===== config.mk =====
export PLATFORM = asap7
export DESIGN_NAME = sram_ctrl_fsm
export DESIGN_NICKNAME = d
export VERILOG_FILES = /design/src/rtl/sram_ctrl_fsm.sv
export SDC_FILE = /design/constraint.sdc
export NUM_CORES = 1
export LEC_CHECK = 0
export ABC_AREA = 1
export BUFFER_PORTS_ARGS = -buffer_cell BUFx2_ASAP7_75t_R
export CAP_MARGIN = 20
export CORE_MARGIN = 2
export CORE_UTILIZATION = 45
export CORNER = BC
export DETAILED_ROUTE_END_ITERATION = 6
export GPL_TIMING_DRIVEN = 0
export PLACE_DENSITY = 0.83
export SLEW_MARGIN = 30
export SYNTH_ARGS = -nofsm -noshare
export SYNTH_HDL_FRONTEND = slang
export SYNTH_SLANG_ARGS = --single-unit

===== constraint.sdc =====
# times in ps, capacitances in fF
create_clock -name CLK -period 170 [get_ports CLK]
set_input_delay 8.5 -clock CLK [delete_from_list [all_inputs] [get_ports CLK]]
set_output_delay 8.5 -clock CLK [all_outputs]
set_load 1 [all_outputs]

===== src/rtl/sram_ctrl_fsm.sv =====
// rtl/sram_ctrl_fsm.sv - SRAM subsystem controller FSM with power, access and read-return channels
module sram_ctrl_fsm #(
    parameter int DATA_WIDTH   = 16,
    parameter int ADDR_WIDTH   = 9,
    parameter int CMD_WIDTH    = 4,
    parameter int READ_LATENCY = 1
) (
    input  logic                  CLK,
    input  logic                  ASYNCRESETN,
    input  logic                  cmd_valid,
    output logic                  cmd_ready,
    input  logic [CMD_WIDTH-1:0]  cmd,
    input  logic                  din_valid,
    output logic                  din_ready,
    input  logic [DATA_WIDTH-1:0] din,
    output logic                  dout_valid,
    input  logic                  dout_ready,
    output logic [DATA_WIDTH-1:0] dout,
    output logic                  sram_pwr_en,
    output logic                  sram_en,
    output logic                  sram_wen,
    output logic [ADDR_WIDTH-1:0] sram_addr,
    output logic [DATA_WIDTH-1:0] sram_wdata,
    input  logic [DATA_WIDTH-1:0] sram_rdata,
    output logic                  illegal_cmd,
    output logic [2:0]            current_state
);

    localparam int CNT_W = $clog2(READ_LATENCY + 1);
    localparam logic [CNT_W-1:0]     CNT_LAST     = CNT_W'(READ_LATENCY);
    localparam logic [CMD_WIDTH-1:0] OP_POWER_OFF = CMD_WIDTH'(0);
    localparam logic [CMD_WIDTH-1:0] OP_POWER_ON  = CMD_WIDTH'(1);
    localparam logic [CMD_WIDTH-1:0] OP_READ      = CMD_WIDTH'(2);
    localparam logic [CMD_WIDTH-1:0] OP_WRITE     = CMD_WIDTH'(3);

    typedef enum logic [2:0] {
        S_OFF      = 3'd0,
        S_IDLE     = 3'd1,
        S_GET_ADDR = 3'd2,
        S_GET_DATA = 3'd3,
        S_WR_ISSUE = 3'd4,
        S_RD_ISSUE = 3'd5,
        S_RD_WAIT  = 3'd6,
        S_SEND     = 3'd7
    } state_t;

    state_t                r_state;
    state_t                w_next_state;
    logic                  w_illegal;
    logic                  r_illegal;
    logic                  r_is_write;
    logic [CNT_W-1:0]      r_cnt;
    logic [ADDR_WIDTH-1:0] r_addr;
    logic [DATA_WIDTH-1:0] r_wdata;
    logic [DATA_WIDTH-1:0] r_dout;
    logic                  w_cmd_hs;
    logic                  w_din_hs;
    logic                  w_rd_done;

    // Ready and SRAM strobes are pure state decodes, so no input reaches an output combinationally
    assign cmd_ready     = (r_state == S_OFF) || (r_state == S_IDLE);
    assign din_ready     = (r_state == S_GET_ADDR) || (r_state == S_GET_DATA);
    assign dout_valid    = (r_state == S_SEND);
    assign sram_pwr_en   = (r_state != S_OFF);
    assign sram_en       = (r_state == S_WR_ISSUE) || (r_state == S_RD_ISSUE);
    assign sram_wen      = (r_state == S_WR_ISSUE);
    assign sram_addr     = r_addr;
    assign sram_wdata    = r_wdata;
    assign dout          = r_dout;
    assign illegal_cmd   = r_illegal;
    assign current_state = r_state;

    assign w_cmd_hs  = cmd_valid && cmd_ready;
    assign w_din_hs  = din_valid && din_ready;
    assign w_rd_done = (r_state == S_RD_WAIT) && (r_cnt == CNT_LAST);

    // State register
    always_ff @(posedge CLK or negedge ASYNCRESETN) begin
        if (!ASYNCRESETN) begin
            r_state <= S_OFF;
        end else begin
            r_state <= w_next_state;
        end
    end

    // Next-state decode and illegal-command detection
    always_comb begin
        w_next_state = r_state;
        w_illegal    = 1'b0;
        case (r_state)
            S_OFF: begin
                if (w_cmd_hs) begin
                    if (cmd == OP_POWER_ON) w_next_state = S_IDLE;
                    else                    w_illegal    = 1'b1;
                end
            end
            S_IDLE: begin
                if (w_cmd_hs) begin
                    if (cmd == OP_POWER_OFF)                     w_next_state = S_OFF;
                    else if ((cmd == OP_READ) || (cmd == OP_WRITE)) w_next_state = S_GET_ADDR;
                    else if (cmd != OP_POWER_ON)                 w_illegal    = 1'b1;
                end
            end
            S_GET_ADDR: begin
                if (w_din_hs) w_next_state = r_is_write ? S_GET_DATA : S_RD_ISSUE;
            end
            S_GET_DATA: begin
                if (w_din_hs) w_next_state = S_WR_ISSUE;
            end
            S_WR_ISSUE: w_next_state = S_IDLE;
            S_RD_ISSUE: w_next_state = S_RD_WAIT;
            S_RD_WAIT: begin
                if (w_rd_done) w_next_state = S_SEND;
            end
            S_SEND: begin
                if (dout_ready) w_next_state = S_IDLE;
            end
            default: w_next_state = S_OFF;
        endcase
    end

    // Operation latch, address/data capture, read-latency counter and read-data capture
    always_ff @(posedge CLK or negedge ASYNCRESETN) begin
        if (!ASYNCRESETN) begin
            r_illegal  <= 1'b0;
            r_is_write <= 1'b0;
            r_cnt      <= '0;
            r_addr     <= '0;
            r_wdata    <= '0;
            r_dout     <= '0;
        end else begin
            r_illegal <= w_illegal;
            if ((r_state == S_IDLE) && w_cmd_hs) begin
                r_is_write <= (cmd == OP_WRITE);
            end
            if ((r_state == S_GET_ADDR) && w_din_hs) begin
                r_addr <= din[ADDR_WIDTH-1:0];
            end
            if ((r_state == S_GET_DATA) && w_din_hs) begin
                r_wdata <= din;
            end
            // Counter holds the index of the current wait cycle, 1..READ_LATENCY
            if (r_state == S_RD_ISSUE) begin
                r_cnt <= CNT_W'(1);
            end else if ((r_state == S_RD_WAIT) && !w_rd_done) begin
                r_cnt <= r_cnt + CNT_W'(1);
            end
            if (w_rd_done) begin
                r_dout <= sram_rdata;
            end
        end
    end

endmodule


==> summary.txt, run 1 <==
TIMING
--------------------------------------------------------------------------------------
Worst-case hold slack                                                         -1.96 ps
Number of pins exceeding their max-slew limit in the final report                    0
Final hold violation count                                                           3
Min cycle time layout                                                           177 ps
Setup slack after layout                                                      -6.86 ps
Worst slew margin relative to its limit                                          49.7%
Worst Tran Pin Value                                                            161 ps
Final cycle utilization of the critical path                                      104%
FMAX                                                                          5.65 GHz
Final setup violation count                                                         40
Clock tree skew after final layout                                             2.98 ps
Setup repair after global routing missed its margin                                yes
Post-route setup TNS                                                           -148 ps

CELLS AND AREA
--------------------------------------------------------------------------------------
Commonest non-fill, non-tap cell in the layout                            BUFx2_ASAP7_75t_R
Highest-count cells in the layout ignoring fill and taps                  BUFx2_ASAP7_75t_R, INVx1_ASAP7_75t_R, DFFASRHQNx1_ASAP7_75t_R, TIEHIx1_ASAP7_75t_R, OA21x2_ASAP7_75t_R
Area delta synth->final                                                          59.1%
Number of inserted filler cells in the final layout                                351
Utilization of the core after routing                                            75.1%
Area used by multi-input combinational logic                                15.9 sq um
Area of all sequential standard cells                                       17.8 sq um
Fraction of final layout cells sized beyond drive strength 1                     60.2%
Number of nets in the final layout                                                 533
Count of antenna diodes in the layout                                                0

ROUTE
--------------------------------------------------------------------------------------
Iteration-0 DRC count of the detailed router                                        96
Routed WL                                                                       975 um
Wire per inst                                                                  1.75 um
Vias per cell                                                                     5.55
Post-detailed-route count of antenna-violating nets                                  0
DR pass1 iterations                                                                  4
Routed vias                                                                       3090
DRC                                                                                  0

OUTCOME
--------------------------------------------------------------------------------------
Run status                                                                complete, but fails checks
Failing checks                                                            hold timing, setup timing

SYNTHESIS
--------------------------------------------------------------------------------------
FF+latch count, synth                                                               47
Sequential element share of the synthesized area                                 49.0%
Warnings, synthesis                                                                  1
Avg Synthesized Cell Area                                                  0.145 sq um
Mapped Area                                                                 36.3 sq um
Mapped Cells                                                                       251
Post-synthesis cell type count                                                      24

FLOORPLAN
--------------------------------------------------------------------------------------
Floorplan die area                                                           169 sq um
Number of cell rows                                                                 32
Die height                                                                     13.0 um
Standard cell core area                                                     77.0 sq um
Number of I/O pins                                                                  92
Die boundary width                                                             13.0 um
Effective utilization at floorplan                                               47.2%

JOB
--------------------------------------------------------------------------------------
Max-cap violations                                                                   0

CTS
--------------------------------------------------------------------------------------
Number of H-tree levels                                                              2
TritonCTS Buffers                                                                    5
TritonCTS clock tree                                                              done
Number of buffers on the longest clock path                                          2
Worst-skew pair later-pin latency                                                41 ps
TritonCTS sink count                                                                47
Clock tree root buffer cell                                               BUFx2_ASAP7_75t_R
Clock slew at the register clock pins of the worst setup and hold paths          31 ps

GLOBAL ROUTING
--------------------------------------------------------------------------------------
Via count of the first global-routing pass                                        2952
Remaining global-route overflow                                                      0
Aggregate global-route resource usage                                            7.01%
Pin count of the biggest net entering global routing                                48
Global-route wire length before repair                                         1520 um

SETUP PATH
--------------------------------------------------------------------------------------
Required time reported for the critical path endpoint                           199 ps
CP max FO                                                                            6
Critical path arrival                                                           206 ps
Critical path capture point type                                                  flop
Startpoint class of the critical path                                             flop
Type of the worst setup path                                              flop to flop

PLACE
--------------------------------------------------------------------------------------
Buffers on Ports                                                                    91
Weighted congestion reported at the end of routability-driven placement          0.575
Estimated wirelength of the detail-placed design                                647 um

POWER AND IR DROP
--------------------------------------------------------------------------------------
Peak supply drop                                                              10500 uV
Power density normalized to cell area                                     45300 nW/um^2
Lkg Pwr                                                                        34.8 nW

MIN PATH
--------------------------------------------------------------------------------------
Type of the most critical hold path                                       input port to async pin

## layout make-up
class,count,share of cell area [%]
Sequential cell,47,30.8
Multi-Input combinational cell,137,27.4
Timing Repair Buffer,188,26.0
Inverter,55,4.59
Tie cell,47,3.56
Tap cell,64,3.23
Buffer,11,3.18
Clock buffer,7,1.06
Clock inverter,1,0.177
## power by group
part | internal, mW | switching [mW] | total (mW)
combinational | 0.844 | 0.646 | 1.49
sequential | 0.714 | 0.202 | 0.916
clock | 0.0794 | 0.136 | 0.216
total | 1.64 | 0.984 | 2.62
## path summary, 6_finish.rpt
kind / startpoint / to / slack (ps) / cells past startpoint
worst max-delay path: current_state[2]$_DFFE_PN0P_ / sram_wdata[9]$_DFFE_PN0P_ / -7 / 6
worst min-delay path: ASYNCRESETN / sram_wdata[12]$_DFFE_PN0P_ / -2 / 2
worst max register to register: current_state[2]$_DFFE_PN0P_ / sram_wdata[9]$_DFFE_PN0P_ / -7 / 6
worst min register to register: r_cnt$_DFFE_PN0P_ / r_cnt$_DFFE_PN0P_ / 43 / 1
max in group asynchronous: ASYNCRESETN / current_state[0]$_DFFE_PN0P_ / 132 / 2
min in group CLK: din[14] / sram_wdata[14]$_DFFE_PN0P_ / 2 / 4
## kinds of logic (layout without fill, tap and decap cells)
family | Yosys count | in the layout | share of synthesized area [%]
compound gates | 53 | 53 | 15.2
simple gates | 84 | 84 | 23.3
buf+inv | 66 | 262 | 12.4
other cells | 1 | 47 | 0.120
flops | 47 | 47 | 49.0
## routing by layer
metal	vias to the layer above	global-route usage, %	wire [um]
M7	-	0	0
M2	1646	13.2	306
M1	1192	-	-
M4	52	3.62	118
M6	0	0	0
M3	200	15.3	498
M5	0	2.00	51
## sequential cells by signal, indices dropped and copies added (netlist names)
register       flops
illegal_cmd        1
sram_wdata        16
current_state      3
r_is_write         1
r_cnt              1
dout              16
sram_addr          9
## repair_timing
item,4_1_cts,5_1_grt
hold endpoints to repair,90,6
gates resized for setup,15,38
setup buffers,15,5
cloned,2,0
pin swaps,6,6
setup endpoints to repair,34,45
hold buffers,69,6
## synth_stat cells
master                   count  area [sq um]
AO21x1_ASAP7_75t_R           4         0.350
NAND2x1_ASAP7_75t_R         52          4.55
OR4x1_ASAP7_75t_R            1         0.102
DFFASRHQNx1_ASAP7_75t_R     47          17.8
INVx1_ASAP7_75t_R           50          2.19
NOR2x1_ASAP7_75t_R           9         0.787
BUFx12f_ASAP7_75t_R          3         0.787
AND2x2_ASAP7_75t_R           1        0.0875
AND2x4_ASAP7_75t_R           1         0.146
AOI22x1_ASAP7_75t_R          1         0.146
BUFx3_ASAP7_75t_R            2         0.175
BUFx6f_ASAP7_75t_R           6         0.875
NAND3x1_ASAP7_75t_R          7          1.12
AND3x1_ASAP7_75t_R           2         0.175
AND4x1_ASAP7_75t_R           1         0.102
TIEHIx1_ASAP7_75t_R          1        0.0437
NOR2x2_ASAP7_75t_R           5         0.729
OAI21x1_ASAP7_75t_R          6         0.700
OA21x2_ASAP7_75t_R          41          4.18
INVx2_ASAP7_75t_R            3         0.175
OR4x2_ASAP7_75t_R            2         0.233
INVx8_ASAP7_75t_R            2         0.292
OAI22x1_ASAP7_75t_R          1         0.146
NAND2x2_ASAP7_75t_R          3         0.437
## critical path, stage by stage, from the launching register on
cell and delay (ps):
DFFASRHQNx1_ASAP7_75t_R 47, BUFx12_ASAP7_75t_R 22, INVx8_ASAP7_75t_R 6, OR4x2_ASAP7_75t_R 38, BUFx6f_ASAP7_75t_R 22, NAND2x2_ASAP7_75t_R 8, OA21x2_ASAP7_75t_R 17
## per-stage QoR
step / instances / hold slack [ps] / instance area (sq um) / setup WS (ps) / total power [mW]
finish: 557 / -1.96 / 57.8 / -6.86 / 2.62
global route: 557 / -0.452 / 57.8 / -12.2 / 2.72
CTS: 546 / 1.16 / 54.8 / -6.51 / 2.45
detailed placement: 452 / 25.0 / 46.9 / -6.78 / 2.11
global placement: 452 / 24.9 / 46.9 / -5.41 / 2.10
floorplan: 297 / -8.40 / 38.4 / 2.63 / 1.75
Power figures use the tool's default switching activity.
==> inputs of run 2 (changes only) <==
--- a/config.mk
+++ b/config.mk
@@ -8,12 +8,14 @@
 export ABC_AREA = 1
 export BUFFER_PORTS_ARGS = -buffer_cell BUFx2_ASAP7_75t_R
 export CAP_MARGIN = 20
+export CELL_PAD_IN_SITES_DETAIL_PLACEMENT = 0
+export CELL_PAD_IN_SITES_GLOBAL_PLACEMENT = 1
 export CORE_MARGIN = 2
-export CORE_UTILIZATION = 45
+export CORE_UTILIZATION = 37
 export CORNER = BC
 export DETAILED_ROUTE_END_ITERATION = 6
 export GPL_TIMING_DRIVEN = 0
-export PLACE_DENSITY = 0.83
+export PLACE_DENSITY = 0.87
 export SLEW_MARGIN = 30
 export SYNTH_ARGS = -nofsm -noshare
 export SYNTH_HDL_FRONTEND = slang
==> run 2 against run 1 <==
The flow still finishes with violations (hold timing, setup timing). Sequential share of layout area decreased by 1.3 points. Clock-buffer cell count decreased by 1. Register-to-register slack about the same. Critical path depth unchanged. Combinational power about the same. Power increased by 2.0%. Non-clock buffer count increased by 31. Fmax decreased by 0.75%. Cell count increased by 7.0%. Setup slack got worse by 1.3 ps.
==> summary.txt, run 2 (synthesized netlist as in run 1, its figures left out) <==
CELLS AND AREA
--------------------------------------------------------------------------------------
Count of antenna diodes in the layout                                                0   unchanged
Utilization of the core after routing                                            63.3%   -12 points
Commonest non-fill, non-tap cell in the layout                            BUFx2_ASAP7_75t_R
Number of nets in the final layout                                                 564   +5.8%
Area of all sequential standard cells                                       17.8 sq um   unchanged
Fraction of final layout cells sized beyond drive strength 1                     62.0%   +1.8 points
Number of inserted filler cells in the final layout                                469   +34%
Non-filler instance count after layout                                             596   +7.0%
Area delta synth->final                                                          66.3%
Highest-count cells in the layout ignoring fill and taps                  BUFx2_ASAP7_75t_R, INVx1_ASAP7_75t_R, DFFASRHQNx1_ASAP7_75t_R, TIEHIx1_ASAP7_75t_R, OA21x2_ASAP7_75t_R
Area used by multi-input combinational logic                                15.7 sq um   -1.1%

FLOORPLAN
--------------------------------------------------------------------------------------
Die boundary width                                                             13.9 um   +7.1%
Die height                                                                     13.9 um   +7.1%
Standard cell core area                                                     95.5 sq um   +24%
Effective utilization at floorplan                                               38.0%   -9.2 points
Number of I/O pins                                                                  92   unchanged
Floorplan die area                                                           194 sq um   +15%
Number of cell rows                                                                 36   +13%

CTS
--------------------------------------------------------------------------------------
Number of H-tree levels                                                              2   unchanged
Clock tree root buffer cell                                               BUFx2_ASAP7_75t_R
TritonCTS sink count                                                                47   unchanged
TritonCTS Buffers                                                                    5   unchanged
Worst-skew pair later-pin latency                                                43 ps   +2 ps
Clock slew at the register clock pins of the worst setup and hold paths          37 ps   +5 ps
Number of buffers on the longest clock path                                          2   unchanged
TritonCTS clock tree                                                              done

POWER AND IR DROP
--------------------------------------------------------------------------------------
Peak supply drop                                                              11400 uV   +8.4%
Overall power after layout                                                     2.67 mW   +2.0%
Lkg Pwr                                                                        36.0 nW   +3.4%
Power density normalized to cell area                                     44200 nW/um^2   -2.5%

ROUTE
--------------------------------------------------------------------------------------
Routed WL                                                                       973 um   -0.21%
Iteration-0 DRC count of the detailed router                                        51   -47%
Total length of routed M4 wires                                                 100 um   -15%
DRC                                                                                  0   unchanged
DR pass1 iterations                                                                  2   -2
WL M2                                                                           328 um   +7.2%
Routed vias                                                                       3138   +1.6%
Vias per cell                                                                     5.27   -5.1%
Wire length on M3                                                               487 um   -2.2%
Post-detailed-route count of antenna-violating nets                                  0   unchanged
Wire per inst                                                                  1.63 um   -6.7%

TIMING
--------------------------------------------------------------------------------------
FMAX                                                                          5.61 GHz   -0.75%
Clock tree skew after final layout                                             4.52 ps   +1.54 ps
Post-route setup TNS                                                           -193 ps   -46.0 ps
Worst Tran Pin Value                                                            153 ps   -7.49 ps
Min cycle time layout                                                           178 ps   +1.34 ps
Setup repair after global routing missed its margin                                yes
Final setup violation count                                                         45   +13%
Worst slew margin relative to its limit                                          52.0%   +2.3 points
Final hold violation count                                                           5   +2
Setup slack after layout                                                      -8.20 ps   -1.34 ps
Worst-case hold slack                                                         -3.12 ps   -1.16 ps
Final cycle utilization of the critical path                                      105%   +0.79 points
Number of pins exceeding their max-slew limit in the final report                    0   unchanged

GLOBAL ROUTING
--------------------------------------------------------------------------------------
Remaining global-route overflow                                                      0   unchanged
Global-route wire length before repair                                         1490 um   -1.9%
Via count of the first global-routing pass                                        3053   +3.4%
Aggregate global-route resource usage                                            5.92%   -1.1 points
Pin count of the biggest net entering global routing                                48   unchanged

PLACE
--------------------------------------------------------------------------------------
Estimated wirelength of the detail-placed design                                652 um   +0.91%
Buffers on Ports                                                                    91   unchanged
Weighted congestion reported at the end of routability-driven placement          0.540   -6.1%
Placed insts                                                                       460   +1.8%
Pre-CTS worst setup slack                                                     -7.48 ps   -0.692 ps

SETUP PATH
--------------------------------------------------------------------------------------
Critical path capture point type                                                  flop
Critical path arrival                                                           210 ps   +3 ps
Crit Reg-Reg Startpoint                                                   current_state[2]$_DFFE_PN0P_
Required time reported for the critical path endpoint                           201 ps   +2 ps
Startpoint class of the critical path                                             flop
Worst Reg-to-Reg Cells                                                               6   unchanged
Peak per-stage delay on the critical path                                        47 ps   about the same
CP max FO                                                                            7   +1
Worst flop-to-flop path endpoint                                          sram_wdata[9]$_DFFE_PN0P_
Slowest stage cell on the critical path                                   DFFASRHQNx1_ASAP7_75t_R
Type of the worst setup path                                              flop to flop
Critical path, cell by cell                                               BUFx12, INVx8, OR4x2, BUFx6f, NAND2x2, OA21x2
Worst setup slack for register-to-register paths                                 -8 ps   about the same

MIN PATH
--------------------------------------------------------------------------------------
Type of the most critical hold path                                       input port to async pin

OUTCOME
--------------------------------------------------------------------------------------
Failing checks                                                            hold timing, setup timing
Run status                                                                complete, but fails checks

JOB
--------------------------------------------------------------------------------------
Max-cap violations                                                                   0   unchanged

==> run 2: power by group <==
group,switching (mW),internal (mW)
Combinational,0.645,0.875
Sequential,0.192,0.714
Clock,0.153,0.0928
==> run 2: per-layer routing <==
| layer | vias to the layer above | GRT usage (%) | part of all wire [%] |
|---|---|---|---|
| M4 | 58 | 3.29 | 10 |
| M6 | 0 | 0 | 0 |
| M5 | 0 | 2.47 | 5.9 |
| M1 | 1254 | - | - |
| M3 | 175 | 12.2 | 50 |
| M2 | 1651 | 11.0 | 34 |
| M7 | - | 0 | 0 |
==> run 2: what timing repair did <==
| action | in CTS | in global routing |
|---|---|---|
| hold endpoints to repair | 90 | 18 |
| setup buffers | 19 | 6 |
| cloned | 2 | 0 |
| pin swaps | 6 | 7 |
| resized for setup | 28 | 24 |
| hold buffers | 88 | 13 |
| endpoints found under the setup margin | 34 | 50 |
==> run 2: final cells by class <==
class	instances	area share, %
Inverter	55	4.41
Buffer	11	2.99
Tie cell	47	3.40
Tap cell	72	3.47
Sequential cell	47	29.5
Timing Repair Buffer	219	28.6
Multi-Input combinational cell	137	25.9
Clock inverter	2	0.699
Clock buffer	6	0.989
==> run 2: through the flow <==
stage / instance area, sq um / hold slack, ps
after global routing: 60.5 / -0.258
final: 60.5 / -3.12
after CTS: 57.6 / 0.0101
after floorplan: 38.4 / -8.40
after global placement: 47.1 / 25.0
after detailed placement: 47.1 / 25.0
==> run 2: how the worst max path moves through the flow <==
stage | slack (ps) | startpoint | depth (start not counted) | to
after floorplan | 3 | current_state[0]$_DFFE_PN0P_ | 7 | sram_addr[7]$_DFFE_PN0P_
after global placement | -7 | current_state[2]$_DFFE_PN0P_ | 6 | sram_wdata[10]$_DFFE_PN0P_
after detailed placement | -7 | current_state[2]$_DFFE_PN0P_ | 6 | sram_wdata[2]$_DFFE_PN0P_
after CTS | -11 | current_state[2]$_DFFE_PN0P_ | 5 | sram_pwr_en
after global routing | -15 | current_state[2]$_DFFE_PN0P_ | 5 | sram_pwr_en
final | -8 | current_state[2]$_DFFE_PN0P_ | 6 | sram_wdata[9]$_DFFE_PN0P_
==> run 2: critical path, delay by kind of cell, from the launching register on <==
family / cells / cell delay [ps]
DFF: 1 / 47
buffers and inverters: 3 / 48
and+or+nand+nor: 2 / 46
AOI/OAI and AO/OA: 1 / 16
==> inputs of run 3 (changes only) <==
--- a/config.mk
+++ b/config.mk
@@ -14,7 +14,6 @@
 export CORE_UTILIZATION = 37
 export CORNER = BC
 export DETAILED_ROUTE_END_ITERATION = 6
-export GPL_TIMING_DRIVEN = 0
 export PLACE_DENSITY = 0.87
 export SLEW_MARGIN = 30
 export SYNTH_ARGS = -nofsm -noshare
==> run 3 against run 2 <==
The run still ends with hold timing, setup timing unresolved. Register-to-register slack improved by 5 ps. Clock skew fell by 0.53 ps. Global-route usage decreased by 0.29 points. Die area is the same. Fmax grew 2.8%. Cell area down 3.9%. Wire length shrank 0.82%. Non-clock buffer count shrank 9. Sequential power is 3.4% lower.
==> summary.txt, run 3 (synthesized netlist as in run 1, its figures left out) <==
CELLS AND AREA
--------------------------------------------------------------------------------------
Area delta synth->final                                                          59.8%
Area used by multi-input combinational logic                                14.6 sq um   -6.7%
Finished Cell Area                                                          58.1 sq um   -3.9%
Count of antenna diodes in the layout                                                0   unchanged
Fraction of final layout cells sized beyond drive strength 1                     58.1%   -4.0 points
Number of inserted filler cells in the final layout                                479   +2.1%
Number of nets in the final layout                                                 555   -1.6%
Commonest non-fill, non-tap cell in the layout                            BUFx2_ASAP7_75t_R
Highest-count cells in the layout ignoring fill and taps                  BUFx2_ASAP7_75t_R, INVx1_ASAP7_75t_R, DFFASRHQNx1_ASAP7_75t_R, TIEHIx1_ASAP7_75t_R, NAND2x1_ASAP7_75t_R
Area of all sequential standard cells                                       17.8 sq um   unchanged

ROUTE
--------------------------------------------------------------------------------------
DR pass1 iterations                                                                  3   +1
Routed vias                                                                       3123   -0.48%
Routed WL                                                                       965 um   -0.82%
DRC                                                                                  0   unchanged
Wire per inst                                                                  1.64 um   +0.70%
Vias per cell                                                                     5.32   +1.0%
Post-detailed-route count of antenna-violating nets                                  0   unchanged
Iteration-0 DRC count of the detailed router                                        64   +25%

FLOORPLAN
--------------------------------------------------------------------------------------
Die height                                                                     13.9 um   unchanged
Number of cell rows                                                                 36   unchanged
Standard cell core area                                                     95.5 sq um   unchanged
Number of I/O pins                                                                  92   unchanged
Floorplan die area                                                           194 sq um   unchanged
Die boundary width                                                             13.9 um   unchanged
Effective utilization at floorplan                                               38.0%   unchanged

GLOBAL ROUTING
--------------------------------------------------------------------------------------
Via count of the first global-routing pass                                        2915   -4.5%
Most congested layer reported by global routing                                     M3
Remaining global-route overflow                                                      0   unchanged
Pin count of the biggest net entering global routing                                48   unchanged
GR M2 Demand/Resource                                                            10.9%   -0.12 points
Global routing usage on M4                                                       3.55%   +0.26 points
Global-route wire length before repair                                         1450 um   -2.7%
M3 usage                                                                         11.4%   -0.76 points
Aggregate global-route resource usage                                            5.63%   -0.29 points

CTS
--------------------------------------------------------------------------------------
TritonCTS Buffers                                                                    5   unchanged
Clock tree root buffer cell                                               BUFx2_ASAP7_75t_R
TritonCTS sink count                                                                47   unchanged
Clock slew at the register clock pins of the worst setup and hold paths          35 ps   about the same
Worst-skew pair later-pin latency                                                42 ps   about the same
Number of H-tree levels                                                              2   unchanged
Number of buffers on the longest clock path                                          2   unchanged
TritonCTS clock tree                                                              done

SETUP PATH
--------------------------------------------------------------------------------------
CP max FO                                                                           23   +16
Startpoint class of the critical path                                             flop
Critical path capture point type                                                  flop
Critical path arrival                                                           204 ps   -6 ps
Type of the worst setup path                                              flop to flop
Required time reported for the critical path endpoint                           200 ps   about the same

PLACE
--------------------------------------------------------------------------------------
Weighted congestion reported at the end of routability-driven placement          0.592   +9.7%
Buffers on Ports                                                                    91   unchanged
Estimated wirelength of the detail-placed design                                639 um   -2.1%
Placed standard-cell area                                                   46.7 sq um   -0.87%

MIN PATH
--------------------------------------------------------------------------------------
Type of the most critical hold path                                       input port to async pin

TIMING
--------------------------------------------------------------------------------------
Worst slew margin relative to its limit                                          50.0%   -2.0 points
Final setup violation count                                                         25   -44%
Clock tree skew after final layout                                             4.00 ps   -0.528 ps
Final cycle utilization of the critical path                                      102%   -2.8 points
Setup repair after global routing missed its margin                                yes
Post-route setup TNS                                                          -44.2 ps   +149 ps
Worst-case hold slack                                                         -3.17 ps   -0.0465 ps
Number of pins exceeding their max-slew limit in the final report                    0   unchanged
FMAX                                                                          5.77 GHz   +2.8%
Min cycle time layout                                                           173 ps   -4.83 ps
Worst Tran Pin Value                                                            160 ps   +6.45 ps
Setup slack after layout                                                      -3.37 ps   +4.83 ps
Final hold violation count                                                           4   -1

POWER AND IR DROP
--------------------------------------------------------------------------------------
Peak supply drop                                                              11000 uV   -3.3%
Lkg Pwr                                                                        32.4 nW   -10%
Power density normalized to cell area                                     43800 nW/um^2   -0.89%

JOB
--------------------------------------------------------------------------------------
Max-cap violations                                                                   0   unchanged

OUTCOME
--------------------------------------------------------------------------------------
Failing checks                                                            hold timing, setup timing
Run status                                                                complete, but fails checks

-- run 3: cell types whose count changed in the layout (fill, tap and decap cells not counted), sizes merged --
cell | previous run | this run
INV | 56 | 57
BUF | 236 | 226
-- run 3: cell type report --
class	instances	area share, %
timing repair buffer	221	30.8
sequential	47	30.7
multi-input combinational	137	25.2
inverter	55	4.67
tap	72	3.61
tie	47	3.54
clock inverter	3	0.853
clock buffer	5	0.628
-- run 3: metrics by stage --
stage / hold WS, ps / setup WS [ps] / power [mW] / std cells / util (%)
final: -3.17 / -3.37 / 2.54 / 587 / 60.8
after global routing: -0.630 / -8.19 / 2.65 / 587 / 60.8
after CTS: 0.0123 / -2.67 / 2.44 / 562 / 57.6
after detailed placement: 25.0 / -0.320 / 2.10 / 462 / 48.9
after global placement: 24.9 / 2.12 / 2.09 / 462 / 48.9
after floorplan: -8.40 / 2.63 / 1.75 / 297 / -
-- run 3: path summary, 6_finish.rpt --
kind	from	endpoint	slack (ps)	cells past startpoint
max in group asynchronous	ASYNCRESETN	r_cnt$_DFFE_PN0P_	134	2
min in group CLK	din_valid	current_state[2]$_DFFE_PN0P_	1	5
worst max-delay path	current_state[0]$_DFFE_PN0P_	dout[13]$_DFFE_PN0P_	-3	6
worst min register to register	dout[3]$_DFFE_PN0P_	dout[3]$_DFFE_PN0P_	49	2
worst max register to register	current_state[0]$_DFFE_PN0P_	dout[13]$_DFFE_PN0P_	-3	6
worst min-delay path	ASYNCRESETN	sram_wdata[2]$_DFFE_PN0P_	-3	2
-- run 3: critical path: stages, from the launching register on --
cell                     delay [ps]
DFFASRHQNx1_ASAP7_75t_R          51
BUFx6f_ASAP7_75t_R               17
INVx8_ASAP7_75t_R                 7
OR4x2_ASAP7_75t_R                34
BUFx12f_ASAP7_75t_R              20
NAND2x1_ASAP7_75t_R              10
OA21x2_ASAP7_75t_R               17
-- run 3: timing repair --
item                                    in CTS  in global routing
resized for setup                           16                 24
gates cloned                                 0                  5
setup buffers                                8                  6
hold buffers                                84                 14
endpoints found under the hold margin       90                 19
endpoints found under the setup margin      23                 50
pin swaps                                    6                  9
-- run 3: power by group --
part	switching [mW]	total [mW]	internal [mW]	leakage, nW
Sequential	0.161	0.875	0.714	5.67
Combinational	0.647	1.46	0.814	26.3
Clock	0.152	0.208	0.0557	0.431
-- run 3: routing by layer --
metal,wire (um),share of wire [%],vias to the layer above
M4,118,12,55
M6,0,0,0
M2,304,32,1630
M5,56,5.8,2
M7,0,0,-
M3,486,50,200
M1,-,-,1236
